<file path="config.mk">
export PLATFORM = ihp-sg13g2
export DESIGN_NAME = y86_pipe_ctl
export DESIGN_NICKNAME = d
export VERILOG_FILES = /design/src/rtl/y86_pipe_ctl.sv
export SDC_FILE = /design/constraint.sdc
export NUM_CORES = 1
export LEC_CHECK = 0
export ABC_AREA = 1
export BUFFER_PORTS_ARGS = -buffer_cell sg13g2_buf_1
export CORE_ASPECT_RATIO = 1.2
export CORE_MARGIN = 35
export CORE_UTILIZATION = 32
export CTS_CLUSTER_SIZE = 5
export DETAILED_ROUTE_END_ITERATION = 6
export PLACE_DENSITY = 0.82
export RECOVER_POWER = 50
export REMOVE_ABC_BUFFERS = 1
export SLEW_MARGIN = 20
export SYNTH_ARGS = -nofsm -noshare
export SYNTH_HDL_FRONTEND = slang
export SYNTH_SLANG_ARGS = --single-unit
</file>
<file path="constraint.sdc">
create_clock -name clk -period 0.8 [get_ports clk]
set_input_delay 0.08 -clock clk [delete_from_list [all_inputs] [get_ports clk]]
set_output_delay 0.08 -clock clk [all_outputs]
set_load 0.02 [all_outputs]
</file>
<file path="src/rtl/y86_pipe_ctl.sv">
// rtl/y86_pipe_ctl.sv - Y86-64 five-stage pipeline control: stall/bubble, CC gating, status FSM
// Optional performance counters are built when PIPE_PERF_CNT_EN is defined;
// otherwise cyc_cnt/ret_cnt/mis_cnt/stl_cnt are tied to zero.
module y86_pipe_ctl #(
  parameter int unsigned CNT_W      = 32,
  parameter int unsigned WDOG_LIMIT = 0
) (
  input  logic             clk,
  input  logic             rst_n,
  input  logic [3:0]       d_icode,
  input  logic [3:0]       d_srcA,
  input  logic [3:0]       d_srcB,
  input  logic [3:0]       e_icode,
  input  logic [3:0]       e_dstM,
  input  logic             e_cnd,
  input  logic [3:0]       m_icode,
  input  logic [2:0]       m_stat,
  input  logic [2:0]       w_stat,
  input  logic             w_valid,
  output logic             f_stall,
  output logic             d_stall,
  output logic             d_bubble,
  output logic             e_bubble,
  output logic             m_bubble,
  output logic             w_stall,
  output logic             set_cc,
  output logic [2:0]       cpu_stat,
  output logic             halted,
  output logic [CNT_W-1:0] cyc_cnt,
  output logic [CNT_W-1:0] ret_cnt,
  output logic [CNT_W-1:0] mis_cnt,
  output logic [CNT_W-1:0] stl_cnt
);

  localparam logic [3:0] I_MRMOVQ = 4'h5;
  localparam logic [3:0] I_OPQ    = 4'h6;
  localparam logic [3:0] I_JXX    = 4'h7;
  localparam logic [3:0] I_RET    = 4'h9;
  localparam logic [3:0] I_POPQ   = 4'hB;
  localparam logic [3:0] R_NONE   = 4'hF;
  localparam logic [2:0] S_AOK    = 3'd1;
  localparam logic [2:0] S_TMO    = 3'd5;

  typedef enum logic {ST_RUN, ST_HALTED} state_t;

  state_t      state_q, state_d;
  logic [2:0]  cpu_stat_q, cpu_stat_d;
  logic        halted_q, halted_d;
  logic [31:0] idle_q, idle_d;

  logic load_use, ret_hz, mispred, m_exc, w_exc, retire, run, wdog_hit;

  // Hazard detection from the instructions currently in D/E/M/W
  always_comb begin
    load_use = (e_icode == I_MRMOVQ || e_icode == I_POPQ) && (e_dstM != R_NONE) &&
               (e_dstM == d_srcA || e_dstM == d_srcB);
    ret_hz   = (d_icode == I_RET) || (e_icode == I_RET) || (m_icode == I_RET);
    mispred  = (e_icode == I_JXX) && !e_cnd;
    m_exc    = (m_stat != S_AOK);
    w_exc    = w_valid && (w_stat != S_AOK);
    retire   = w_valid && (w_stat == S_AOK);
    run      = (state_q == ST_RUN);
  end

  // Per-stage stall/bubble and CC enable; HALTED freezes the whole pipe
  always_comb begin
    f_stall  = 1'b1;
    d_stall  = 1'b1;
    d_bubble = 1'b0;
    e_bubble = 1'b1;
    m_bubble = 1'b1;
    w_stall  = 1'b1;
    set_cc   = 1'b0;
    if (run) begin
      f_stall  = load_use || ret_hz;
      d_stall  = load_use;
      d_bubble = mispred || (ret_hz && !load_use);
      e_bubble = mispred || load_use;
      m_bubble = m_exc || w_exc;
      w_stall  = w_exc;
      set_cc   = (e_icode == I_OPQ) && !(m_exc || w_exc);
    end
  end

  // Watchdog idle counter and status FSM next-state; a retiring exception beats a timeout
  always_comb begin
    state_d    = state_q;
    cpu_stat_d = cpu_stat_q;
    halted_d   = halted_q;
    idle_d     = idle_q;
    wdog_hit   = 1'b0;
    if (run) begin
      if (retire) begin
        idle_d = 32'd0;
      end else if (idle_q != 32'hFFFF_FFFF) begin
        idle_d = idle_q + 32'd1;
      end
      wdog_hit = (WDOG_LIMIT != 0) && !retire && (idle_q + 32'd1 >= WDOG_LIMIT);
      if (w_exc) begin
        state_d    = ST_HALTED;
        cpu_stat_d = w_stat;
        halted_d   = 1'b1;
      end else if (wdog_hit) begin
        state_d    = ST_HALTED;
        cpu_stat_d = S_TMO;
        halted_d   = 1'b1;
      end
    end
  end

  // Status FSM state and its registered outputs
  always_ff @(posedge clk) begin
    if (!rst_n) begin
      state_q    <= ST_RUN;
      cpu_stat_q <= S_AOK;
      halted_q   <= 1'b0;
      idle_q     <= 32'd0;
    end else begin
      state_q    <= state_d;
      cpu_stat_q <= cpu_stat_d;
      halted_q   <= halted_d;
      idle_q     <= idle_d;
    end
  end

  assign cpu_stat = cpu_stat_q;
  assign halted   = halted_q;

`ifdef PIPE_PERF_CNT_EN
  localparam logic [CNT_W-1:0] CNT_ONE = {{(CNT_W-1){1'b0}}, 1'b1};

  logic [CNT_W-1:0] cyc_q, cyc_d, ret_q, ret_d, mis_q, mis_d, stl_q, stl_d;

  function automatic logic [CNT_W-1:0] sat_inc(input logic [CNT_W-1:0] v, input logic en);
    return (en && (v != {CNT_W{1'b1}})) ? v + CNT_ONE : v;
  endfunction

  // Saturating event counters, advancing only while running
  always_comb begin
    cyc_d = sat_inc(cyc_q, run);
    ret_d = sat_inc(ret_q, run && retire);
    mis_d = sat_inc(mis_q, run && mispred);
    stl_d = sat_inc(stl_q, run && load_use);
  end

  // Counter registers
  always_ff @(posedge clk) begin
    if (!rst_n) begin
      cyc_q <= '0;
      ret_q <= '0;
      mis_q <= '0;
      stl_q <= '0;
    end else begin
      cyc_q <= cyc_d;
      ret_q <= ret_d;
      mis_q <= mis_d;
      stl_q <= stl_d;
    end
  end

  assign cyc_cnt = cyc_q;
  assign ret_cnt = ret_q;
  assign mis_cnt = mis_q;
  assign stl_cnt = stl_q;
`else
  assign cyc_cnt = '0;
  assign ret_cnt = '0;
  assign mis_cnt = '0;
  assign stl_cnt = '0;
`endif

endmodule
</file>
==> results.sh, run 1 <==
export IMPL_status="finished, final reports clean"
export IMPL_finalNonFillerCells=252
export IMPL_drive_above_1_share=0.1230
export IMPL_hold_end="cpu_stat[1]"
export IMPL_worst_pin_slew_ps=173.9
export IMPL_dp_cells=247
export IMPL_seq_area_um2=246.8
export IMPL_ir_worst_vdd_mv=6.656
export IMPL_finalHoldViolations=0
export IMPL_die_x_um=137.7
export IMPL_vias=789
export IMPL_regToRegEndpoint="cpu_stat[2]"
export IMPL_min_from="w_stat[1]"
export IMPL_wl_per_cell_um=33.96
export IMPL_synth_area_per_cell_um2=8.943
export IMPL_fp_dieH_um=151.3
export IMPL_start_util=0.3443
export IMPL_antenna_cells=0
export IMPL_maxCapViolCount=0
export IMPL_period_minus_slack_ps=779.5
export IMPL_synth_most_common_cell="buf_1"
export IMPL_grt_max_degree=8
export IMPL_routabilityCongestion=0.6308
export IMPL_clk_pin_slew_ps=30
export IMPL_place_ws_ps=-29.21
export IMPL_area_growth_pct=32.44
export IMPL_synth_area_leader_cell="buf_1"
export IMPL_multi_input_area_um2=531.6
export IMPL_dieArea_um2=20840
export IMPL_worstPathRequired_ps=720
export IMPL_grt_usage=0.05143
export IMPL_worstHoldPathType="in2reg"
export IMPL_crit_buf_inv=1
export IMPL_ys_flop_type="dfrbpq_1"
export IMPL_nWellTaps=0
export IMPL_wl_metal3_um=4232
export IMPL_dpl_cell_area_um2=2125
export IMPL_yosys_top_cells_area="buf_1 (53%), dfrbpq_1 (14%), xor2_1 (6.6%)"
export IMPL_final_nets=287
export IMPL_worstPathCellList="a21oi_2 > nand3_1 > nor2_2 > buf_8"
export IMPL_critPathTopFamily="simple AND/OR/NAND/NOR gates"
export IMPL_crit_path_max_incr_delay_ps=190
export IMPL_yosys_warnings=1
export IMPL_ys_types=22
export IMPL_overflow=0
export IMPL_drv_fanout=0
export IMPL_holdBufCountCts=0
export IMPL_hold_depth=3
export IMPL_whs_ps=102.2
export IMPL_crit_path_max_fanout=3
export IMPL_cts_made_buffers=3
export IMPL_ys_ff_latch=5
export IMPL_avgViaCountPerCell=3.131
export IMPL_leakagePower_nw=179.6
export IMPL_grt_first_pass_wirelength_um=10300
export IMPL_grt_pass1_vias=887
export IMPL_drv_slew=0
export IMPL_r2r_slack_ps=200
export IMPL_cp_end_kind="output pin"
export IMPL_ant_nets=0
export IMPL_final_setup_worst_slack_ps=20.46
export IMPL_skew_ps=0.5178
export IMPL_drc=0
export IMPL_yosysSeqAreaShare=0.1390
export IMPL_clock_fmax_ghz=1.283
export IMPL_numPortBuffers=44
export IMPL_rsz0062_at_grt="true"
export IMPL_cp_slowest_cell="dfrbpq_2"
export IMPL_clkSinkCount=5
export IMPL_dr_pass1_iters=3
export IMPL_cts_tree="built"
export IMPL_fin_area_um2=2333
export IMPL_critical_path_class="reg2out"
export IMPL_ys_top_cells_by_count="buf_1 (128), nor2_1 (12), nand2_1 (9)"
export IMPL_h_tree_depth=1
export IMPL_setup_viol=0
export IMPL_powerDensity_nw_per_um2=463.7
export IMPL_start_kind="flip-flop"
export IMPL_arrival_ps=700
export IMPL_dp_hpwl_um=8181
export IMPL_ios=173
export IMPL_rows=20
export IMPL_drt_initial_drc_count=39
export IMPL_clock_root_buffer="buf_4"
export IMPL_fillers=342
export IMPL_wl_metal2_um=4324
export IMPL_slew_headroom=0.9306
export IMPL_wl_metal4_um=2
export IMPL_synth_top_area_frac=0.5273
export IMPL_synth_area_um2=1762
export IMPL_wl_um=8559
export IMPL_r2r_start="state_q"
export IMPL_antenna_found_initial=0
export IMPL_netlist_instances=197
export IMPL_finalCritPeriodShare=0.9744
export IMPL_core_um2=5117
export IMPL_clkLatencyLatePin_ps=150
export IMPL_r2r_cells=3
export IMPL_clk_path_buf_depth=2
-- power by group --
part | total (mW) | internal [mW] | switching [mW]
combinational | 0.512 | 0.110 | 0.402
sequential | 0.365 | 0.358 | 0.00712
clock | 0.205 | 0.140 | 0.0648
-- per-layer routing --
metal,part of all wire,global-route usage,up-vias
Metal2,0.51,0.1124,331
Metal4,0.00023,0,0
Metal3,0.49,0.09467,2
Metal5,0,0,-
Metal1,-,-,456
-- worst max path at each step --
stage,cells past startpoint,startpoint,endpoint,slack (ps)
after detailed placement,9,e_dstM[3],d_bubble,-30
after CTS,4,state_q,set_cc,-0.9
final,4,state_q,set_cc,20
after global placement,9,e_dstM[2],d_bubble,-10
after global routing,4,state_q,set_cc,-40
after floorplan,5,w_stat[1],set_cc,60
-- layout by cell type, fill, tap and decap left out, types with 2 or more instances in the layout --
cell type | Yosys | layout
buf_1 | 128 | 35
inv_2 | 3 | 3
nand3_1 | 7 | 7
o21ai_1 | 3 | 3
tiehi | 1 | 5
nor2b_2 | 1 | 2
buf_2 | 0 | 7
nor2_2 | 2 | 4
a21oi_1 | 3 | 3
nand3b_1 | 2 | 2
xor2_1 | 8 | 8
buf_8 | 0 | 5
dfrbpq_1 | 5 | 4
tielo | 1 | 128
nor2_1 | 12 | 10
buf_4 | 0 | 3
inv_1 | 5 | 6
nand2_2 | 1 | 3
nand2_1 | 9 | 7
-- kinds of logic (layout without fill, tap and decap cells) --
logic type | count (synthesis) | after routing | share of synthesized area
AO/OA/AOI/OAI | 8 | 8 | 0.04529
XOR/XNOR | 8 | 8 | 0.06591
buffers and inverters | 137 | 61 | 0.5613
flip-flops | 5 | 5 | 0.1390
other | 2 | 133 | 0.008239
AND/OR/NAND/NOR | 37 | 37 | 0.1802
-- timing repair --
| action | 4_1_cts | 5_1_grt |
|---|---|---|
| setup buffers | 0 | 1 |
| cloned | 0 | 0 |
| resized for setup | 7 | 19 |
| endpoints found under the setup margin | 4 | 6 |
| pin swaps | 2 | 10 |
-- per-stage QoR --
step                setup TNS, ps  utilization  power, mW
floorplan                       0            -     0.6927
global placement           -10.63       0.4152     0.7785
detailed placement         -38.03       0.4152     0.7814
CTS                       -0.8657       0.4298     0.9917
global route               -85.99       0.4560      1.149
finish                          0       0.4560      1.082
-- registers in the layout, summed over array words and instances, names as in the netlist --
name and flops:
state_q 1, cpu_stat 3, halted 1
-- cell type report --
cell class / count / area share
clock buffer: 3 / 0.01866
timing repair buffer: 48 / 0.2061
tie: 133 / 0.4137
clock inverter: 1 / 0.002333
multi-input combinational: 53 / 0.2278
sequential: 5 / 0.1058
inverter: 9 / 0.02566
-- worst register-to-register path, stage by stage, from the launching register on --
cell	delay (ps)
dfrbpq_2	190
nor2_2	130
o21ai_1	80
a21oi_1	70
Note: power is estimated with default switching activity, not from simulation.
==> run 2: changes to the inputs <==
--- a/config.mk
+++ b/config.mk
@@ -5,13 +5,14 @@
 export SDC_FILE = /design/constraint.sdc
 export NUM_CORES = 1
 export LEC_CHECK = 0
-export ABC_AREA = 1
+export ABC_AREA = 0
 export BUFFER_PORTS_ARGS = -buffer_cell sg13g2_buf_1
 export CORE_ASPECT_RATIO = 1.2
 export CORE_MARGIN = 35
 export CORE_UTILIZATION = 32
 export CTS_CLUSTER_SIZE = 5
 export DETAILED_ROUTE_END_ITERATION = 6
+export MAX_ROUTING_LAYER = Metal4
 export PLACE_DENSITY = 0.82
 export RECOVER_POWER = 50
 export REMOVE_ABC_BUFFERS = 1
==> results.sh, run 2 <==
export IMPL_synth_area_leader_cell="buf_1"
export IMPL_setup_viol=6
export IMPL_synth_top_area_frac=0.5333
export IMPL_seq_area_um2=244.9
export IMPL_violations="negative setup slack"
export IMPL_worstHoldPathType="in2reg"
export IMPL_drc=0
export IMPL_ir_worst_vdd_mv=1.625
export IMPL_yosys_top_cells_area="buf_1 (53%), dfrbpq_1 (14%), xnor2_1 (6.7%)"
export IMPL_cts_made_buffers=3
export IMPL_rows=20
export IMPL_cts_tree="built"
export IMPL_start_kind="input pin"
export IMPL_finalHoldViolations=0
export IMPL_final_setup_worst_slack_ps=-140.4
export IMPL_ys_types=23
export IMPL_vias=829
export IMPL_antenna_found_initial=0
export IMPL_antenna_cells=0
export IMPL_clk_pin_slew_ps=30
export IMPL_worstPathCellList="buf_1 > xnor2_1 > nand4_1 > a221oi_1 > buf_2 > or2_1 > buf_8"
export IMPL_die_x_um=137.4
export IMPL_wl_per_cell_um=33.28
export IMPL_layout_common_cells="tielo (128), buf_1 (47), xnor2_1 (8), buf_2 (8), buf_8 (7)"
export IMPL_routabilityCongestion=0.7992
export IMPL_slew_headroom=0.9367
export IMPL_dr_pass1_iters=4
export IMPL_dpl_cell_area_um2=2201
export IMPL_finalCritPeriodShare=1.175
export IMPL_netlist_instances=191
export IMPL_dieArea_um2=20720
export IMPL_crit_path_max_fanout=4
export IMPL_skew_ps=1.333
export IMPL_yosysSeqAreaShare=0.1406
export IMPL_clk_path_buf_depth=2
export IMPL_startpoint="d_srcA[1]"
export IMPL_hold_depth=2
export IMPL_largest_reg_flops=3
export IMPL_clock_root_buffer="buf_4"
export IMPL_grt_first_pass_wirelength_um=10660
export IMPL_ant_nets=0
export IMPL_drv_fanout=0
export IMPL_drive_above_1_share=0.08077
export IMPL_utilization=0.4782
export IMPL_drv_slew=0
export IMPL_grt_max_degree=8
export IMPL_synth_most_common_cell="buf_1"
export IMPL_crit_path_max_incr_delay_ps=200
export IMPL_final_common_cell="tielo"
export IMPL_min_from="rst_n"
export IMPL_clkLatencyLatePin_ps=160
export IMPL_period_minus_slack_ps=940.4
export IMPL_dp_hpwl_um=8309
export IMPL_grt_usage=0.07517
export IMPL_h_tree_depth=1
export IMPL_yosys_warnings=1
export IMPL_fillers=337
export IMPL_r2r_slack_ps=140
export IMPL_core_um2=5080
export IMPL_multi_input_area_um2=517.1
export IMPL_area_growth_pct=39.48
export IMPL_worstPathRequired_ps=720
export IMPL_critPathTopFamily="buffers and inverters"
export IMPL_grt_pass1_vias=966
export IMPL_maxCapViolCount=0
export IMPL_crit_end="d_stall"
export IMPL_worst_pin_slew_ps=158.7
export IMPL_clock_fmax_ghz=1.063
export IMPL_fin_area_um2=2429
export IMPL_cp_slowest_cell="a221oi_1"
export IMPL_ys_flop_type="dfrbpq_1"
export IMPL_synth_area_um2=1742
export IMPL_powerDensity_nw_per_um2=456.2
export IMPL_crit_buf_inv=3
export IMPL_leakagePower_nw=172.1
export IMPL_nWellTaps=0
export IMPL_r2r_cells=3
export IMPL_rsz0062_at_grt="true"
export IMPL_regToRegEndpoint="cpu_stat[0]"
export IMPL_ios=173
export IMPL_start_util=0.3429
export IMPL_ys_ff_latch=5
export IMPL_cp_end_kind="output pin"
export IMPL_numPortBuffers=44
export IMPL_wl_um=8652
export IMPL_ys_top_cells_by_count="buf_1 (128), xnor2_1 (8)"
export IMPL_drt_initial_drc_count=28
export IMPL_clkSinkCount=5
export IMPL_synth_area_per_cell_um2=9.119
export IMPL_r2r_start="state_q"
export IMPL_critical_path_class="in2out"
export IMPL_cp_num_cells=7
export IMPL_status="finished with violations"
export IMPL_avgViaCountPerCell=3.188
export IMPL_fp_dieH_um=150.8
export IMPL_final_nets=295
export IMPL_overflow=0
export IMPL_arrival_ps=860
[run 2: changes by cell type after synthesis, sizes merged, moves of 3 or more]
cell   before  now
or2         0    3
and2        0    3
xnor2       0    8
nor3        0    3
xor2        8    0
nand2      10    5
nor2       14    3
nand3       7    3
nand4       1    5
inv         9    5
[run 2: cells by family (layout without fill, tap and decap cells)]
kind of cell / after synthesis / after routing / synth area share
buffers and inverters: 134 / 72 / 0.5542
AND/OR/NAND/NOR: 32 / 32 / 0.1740
AO/OA/AOI/OAI: 10 / 10 / 0.05623
XOR/XNOR: 8 / 8 / 0.06667
flip-flops: 5 / 5 / 0.1406
other: 2 / 133 / 0.008334
[run 2: routing by layer]
metal	track usage	wire length [um]	up-vias	part of all wire
Metal1	-	-	481	-
Metal2	0.1134	4101	343	0.47
Metal3	0.1029	4538	5	0.52
Metal4	0	12	0	0.0014
Metal5	-	0	-	0
[run 2: worst min path at each step]
stage                  end  slack, ps
6_report            halted        100
5_1_grt             halted        110
4_1_cts             halted        100
3_5_place_dp        halted        260
3_3_place_gp   cpu_stat[0]        250
2_1_floorplan  cpu_stat[0]        160
[run 2: cell type report]
cell class	instances	area share
Inverter	5	0.01195
Clock buffer	3	0.01792
Sequential cell	5	0.1008
Clock inverter	1	0.002240
Tie cell	133	0.3973
Multi-Input combinational cell	50	0.2128
Timing Repair Buffer	63	0.2569
[run 2: worst register-to-register path, stage by stage, from the launching register on]
cell and delay, ps:
dfrbpq_1 180, buf_1 130, o21ai_1 120, nand3b_1 100
[run 2: what timing repair did]
action,4_1_cts,5_1_grt
setup endpoints to repair,7,7
setup buffers,0,3
pin swaps,9,4
gates resized for setup,20,5
hold buffers,0,0
[run 2: power breakdown]
part	switching [mW]	internal, mW
clock network	0.0658	0.140
logic	0.406	0.137
registers	0.00506	0.354
total	0.477	0.631
[run 2: through the flow]
step	hold slack (ps)	std cells	setup WS [ps]	power, mW	setup TNS, ps
final	98.84	260	-140.4	1.108	-609.7
after global routing	111.2	260	-214.4	1.177	-1076
after CTS	99.05	258	-146.9	1.041	-648.8
after detailed placement	263.5	254	-218.1	0.7884	-1191
after global placement	254.2	254	-180.5	0.7846	-951.2
after floorplan	164.6	193	-261.1	0.6860	-296.7
==> run 3: changes to the inputs <==
--- a/config.mk
+++ b/config.mk
@@ -13,7 +13,7 @@
 export CTS_CLUSTER_SIZE = 5
 export DETAILED_ROUTE_END_ITERATION = 6
 export MAX_ROUTING_LAYER = Metal4
-export PLACE_DENSITY = 0.82
+export PLACE_DENSITY_LB_ADDON = 0.05
 export RECOVER_POWER = 50
 export REMOVE_ABC_BUFFERS = 1
 export SLEW_MARGIN = 20
==> results.sh, run 3 (synthesized netlist as in run 2, its figures left out) <==
export IMPL_antenna_cells=0
export IMPL_arrival_ps=830
export IMPL_clk_path_buf_depth=2
export IMPL_core_um2=5080
export IMPL_clk_pin_slew_ps=30
export IMPL_fin_total_pwr_mw=1.111
export IMPL_slew_headroom=0.9413
export IMPL_clkLatencyLatePin_ps=160
export IMPL_numPortBuffers=44
export IMPL_dieArea_um2=20720
export IMPL_routabilityCongestion=0.7602
export IMPL_worstHoldPathType="in2reg"
export IMPL_drt_initial_drc_count=21
export IMPL_cp_end_kind="output pin"
export IMPL_maxCapViolCount=0
export IMPL_fin_area_um2=2390
export IMPL_drive_above_1_share=0.08203
export IMPL_worstPathRequired_ps=720
export IMPL_overflow=0
export IMPL_wl_um=8744
export IMPL_rsz0062_at_grt="true"
export IMPL_h_tree_depth=1
export IMPL_ir_worst_vdd_mv=2.533
export IMPL_final_common_cell="tielo"
export IMPL_wl_per_cell_um=34.16
export IMPL_grt_pass1_vias=899
export IMPL_vias=802
export IMPL_dpl_cell_area_um2=2177
export IMPL_grt_usage=0.07411
export IMPL_die_x_um=137.4
export IMPL_violations="negative setup slack"
export IMPL_drv_slew=0
export IMPL_clock_root_buffer="buf_4"
export IMPL_finalNonFillerCells=256
export IMPL_leakagePower_nw=173.2
export IMPL_nWellTaps=0
export IMPL_grt_max_degree=8
export IMPL_start_util=0.3429
export IMPL_cts_tree="built"
export IMPL_status="finished with violations"
export IMPL_layout_common_cells="tielo (128), buf_1 (44), xnor2_1 (8), buf_2 (8), buf_8 (6)"
export IMPL_whs_ps=92.72
export IMPL_final_nets=291
export IMPL_ios=173
export IMPL_start_kind="input pin"
export IMPL_antenna_found_initial=0
export IMPL_rows=20
export IMPL_dp_cells=251
export IMPL_period_minus_slack_ps=914.8
export IMPL_grt_first_pass_wirelength_um=10430
export IMPL_worst_pin_slew_ps=147.3
export IMPL_critical_path_class="in2out"
export IMPL_finalCritPeriodShare=1.143
export IMPL_final_setup_worst_slack_ps=-114.8
export IMPL_clock_fmax_ghz=1.093
export IMPL_drc=0
export IMPL_avgViaCountPerCell=3.133
export IMPL_holdBufCountCts=0
export IMPL_dp_hpwl_um=8337
export IMPL_clkSinkCount=5
export IMPL_cts_made_buffers=3
export IMPL_setup_viol=7
export IMPL_finalHoldViolations=0
export IMPL_ant_nets=0
export IMPL_dr_pass1_iters=4
export IMPL_crit_path_max_fanout=4
export IMPL_drv_fanout=0
export IMPL_skew_ps=3.225
export IMPL_powerDensity_nw_per_um2=465.1
export IMPL_area_growth_pct=37.19
export IMPL_fp_dieH_um=150.8
export IMPL_largest_reg_flops=3
## run 3: path summary, 6_finish.rpt
path	slack, ps	startpoint	cells past startpoint	end
worst max-delay path	-110	e_dstM[0]	7	e_bubble
worst min register to register	310	cpu_stat[1]	2	cpu_stat[1]
worst min-delay path	90	rst_n	2	halted
worst max register to register	140	state_q	3	cpu_stat[0]
## run 3: final cells by class
cell class,count,area [um2]
clock buffers,3,43.55
clock inverters,1,5.443
tie cells,133,965.3
repair buffers,59,578.8
inverters,5,32.66
flip-flops and latches,5,246.8
fillers,333,2691
multi-input cells,50,517.1
## run 3: per-layer routing
layer	wire, um	up-vias	share of wire	global-route usage
Metal4	43	0	0.0049	0
Metal2	4649	323	0.53	0.1273
Metal1	-	471	-	-
Metal5	0	-	0	-
Metal3	4051	8	0.46	0.08979
## run 3: critical path: stages
cell	delay, ps
buf_2	70
xnor2_1	100
nand4_1	110
a221oi_1	170
buf_2	120
or2_1	90
buf_8	80
## run 3: timing repair
action,CTS,global route
cloned,0,0
setup buffers,1,1
setup endpoints to repair,7,7
pin swaps,10,3
resized for setup,18,7
## run 3: power by group
part           switching, mW  internal, mW  total (mW)
clock network         0.0717         0.140       0.212
registers            0.00570         0.355       0.361
logic                  0.405         0.133       0.538
## run 3: per-stage QoR
| stage | utilization | setup TNS, ps | setup WS [ps] |
|---|---|---|---|
| 2_1_floorplan | - | -296.7 | -261.1 |
| 3_3_place_gp | 0.4286 | -1013 | -191.1 |
| 3_5_place_dp | 0.4286 | -1004 | -196.2 |
| 4_1_cts | 0.4618 | -599.1 | -129.2 |
| 5_1_grt | 0.4704 | -847.6 | -179.4 |
| 6_report | 0.4704 | -472.4 | -114.8 |
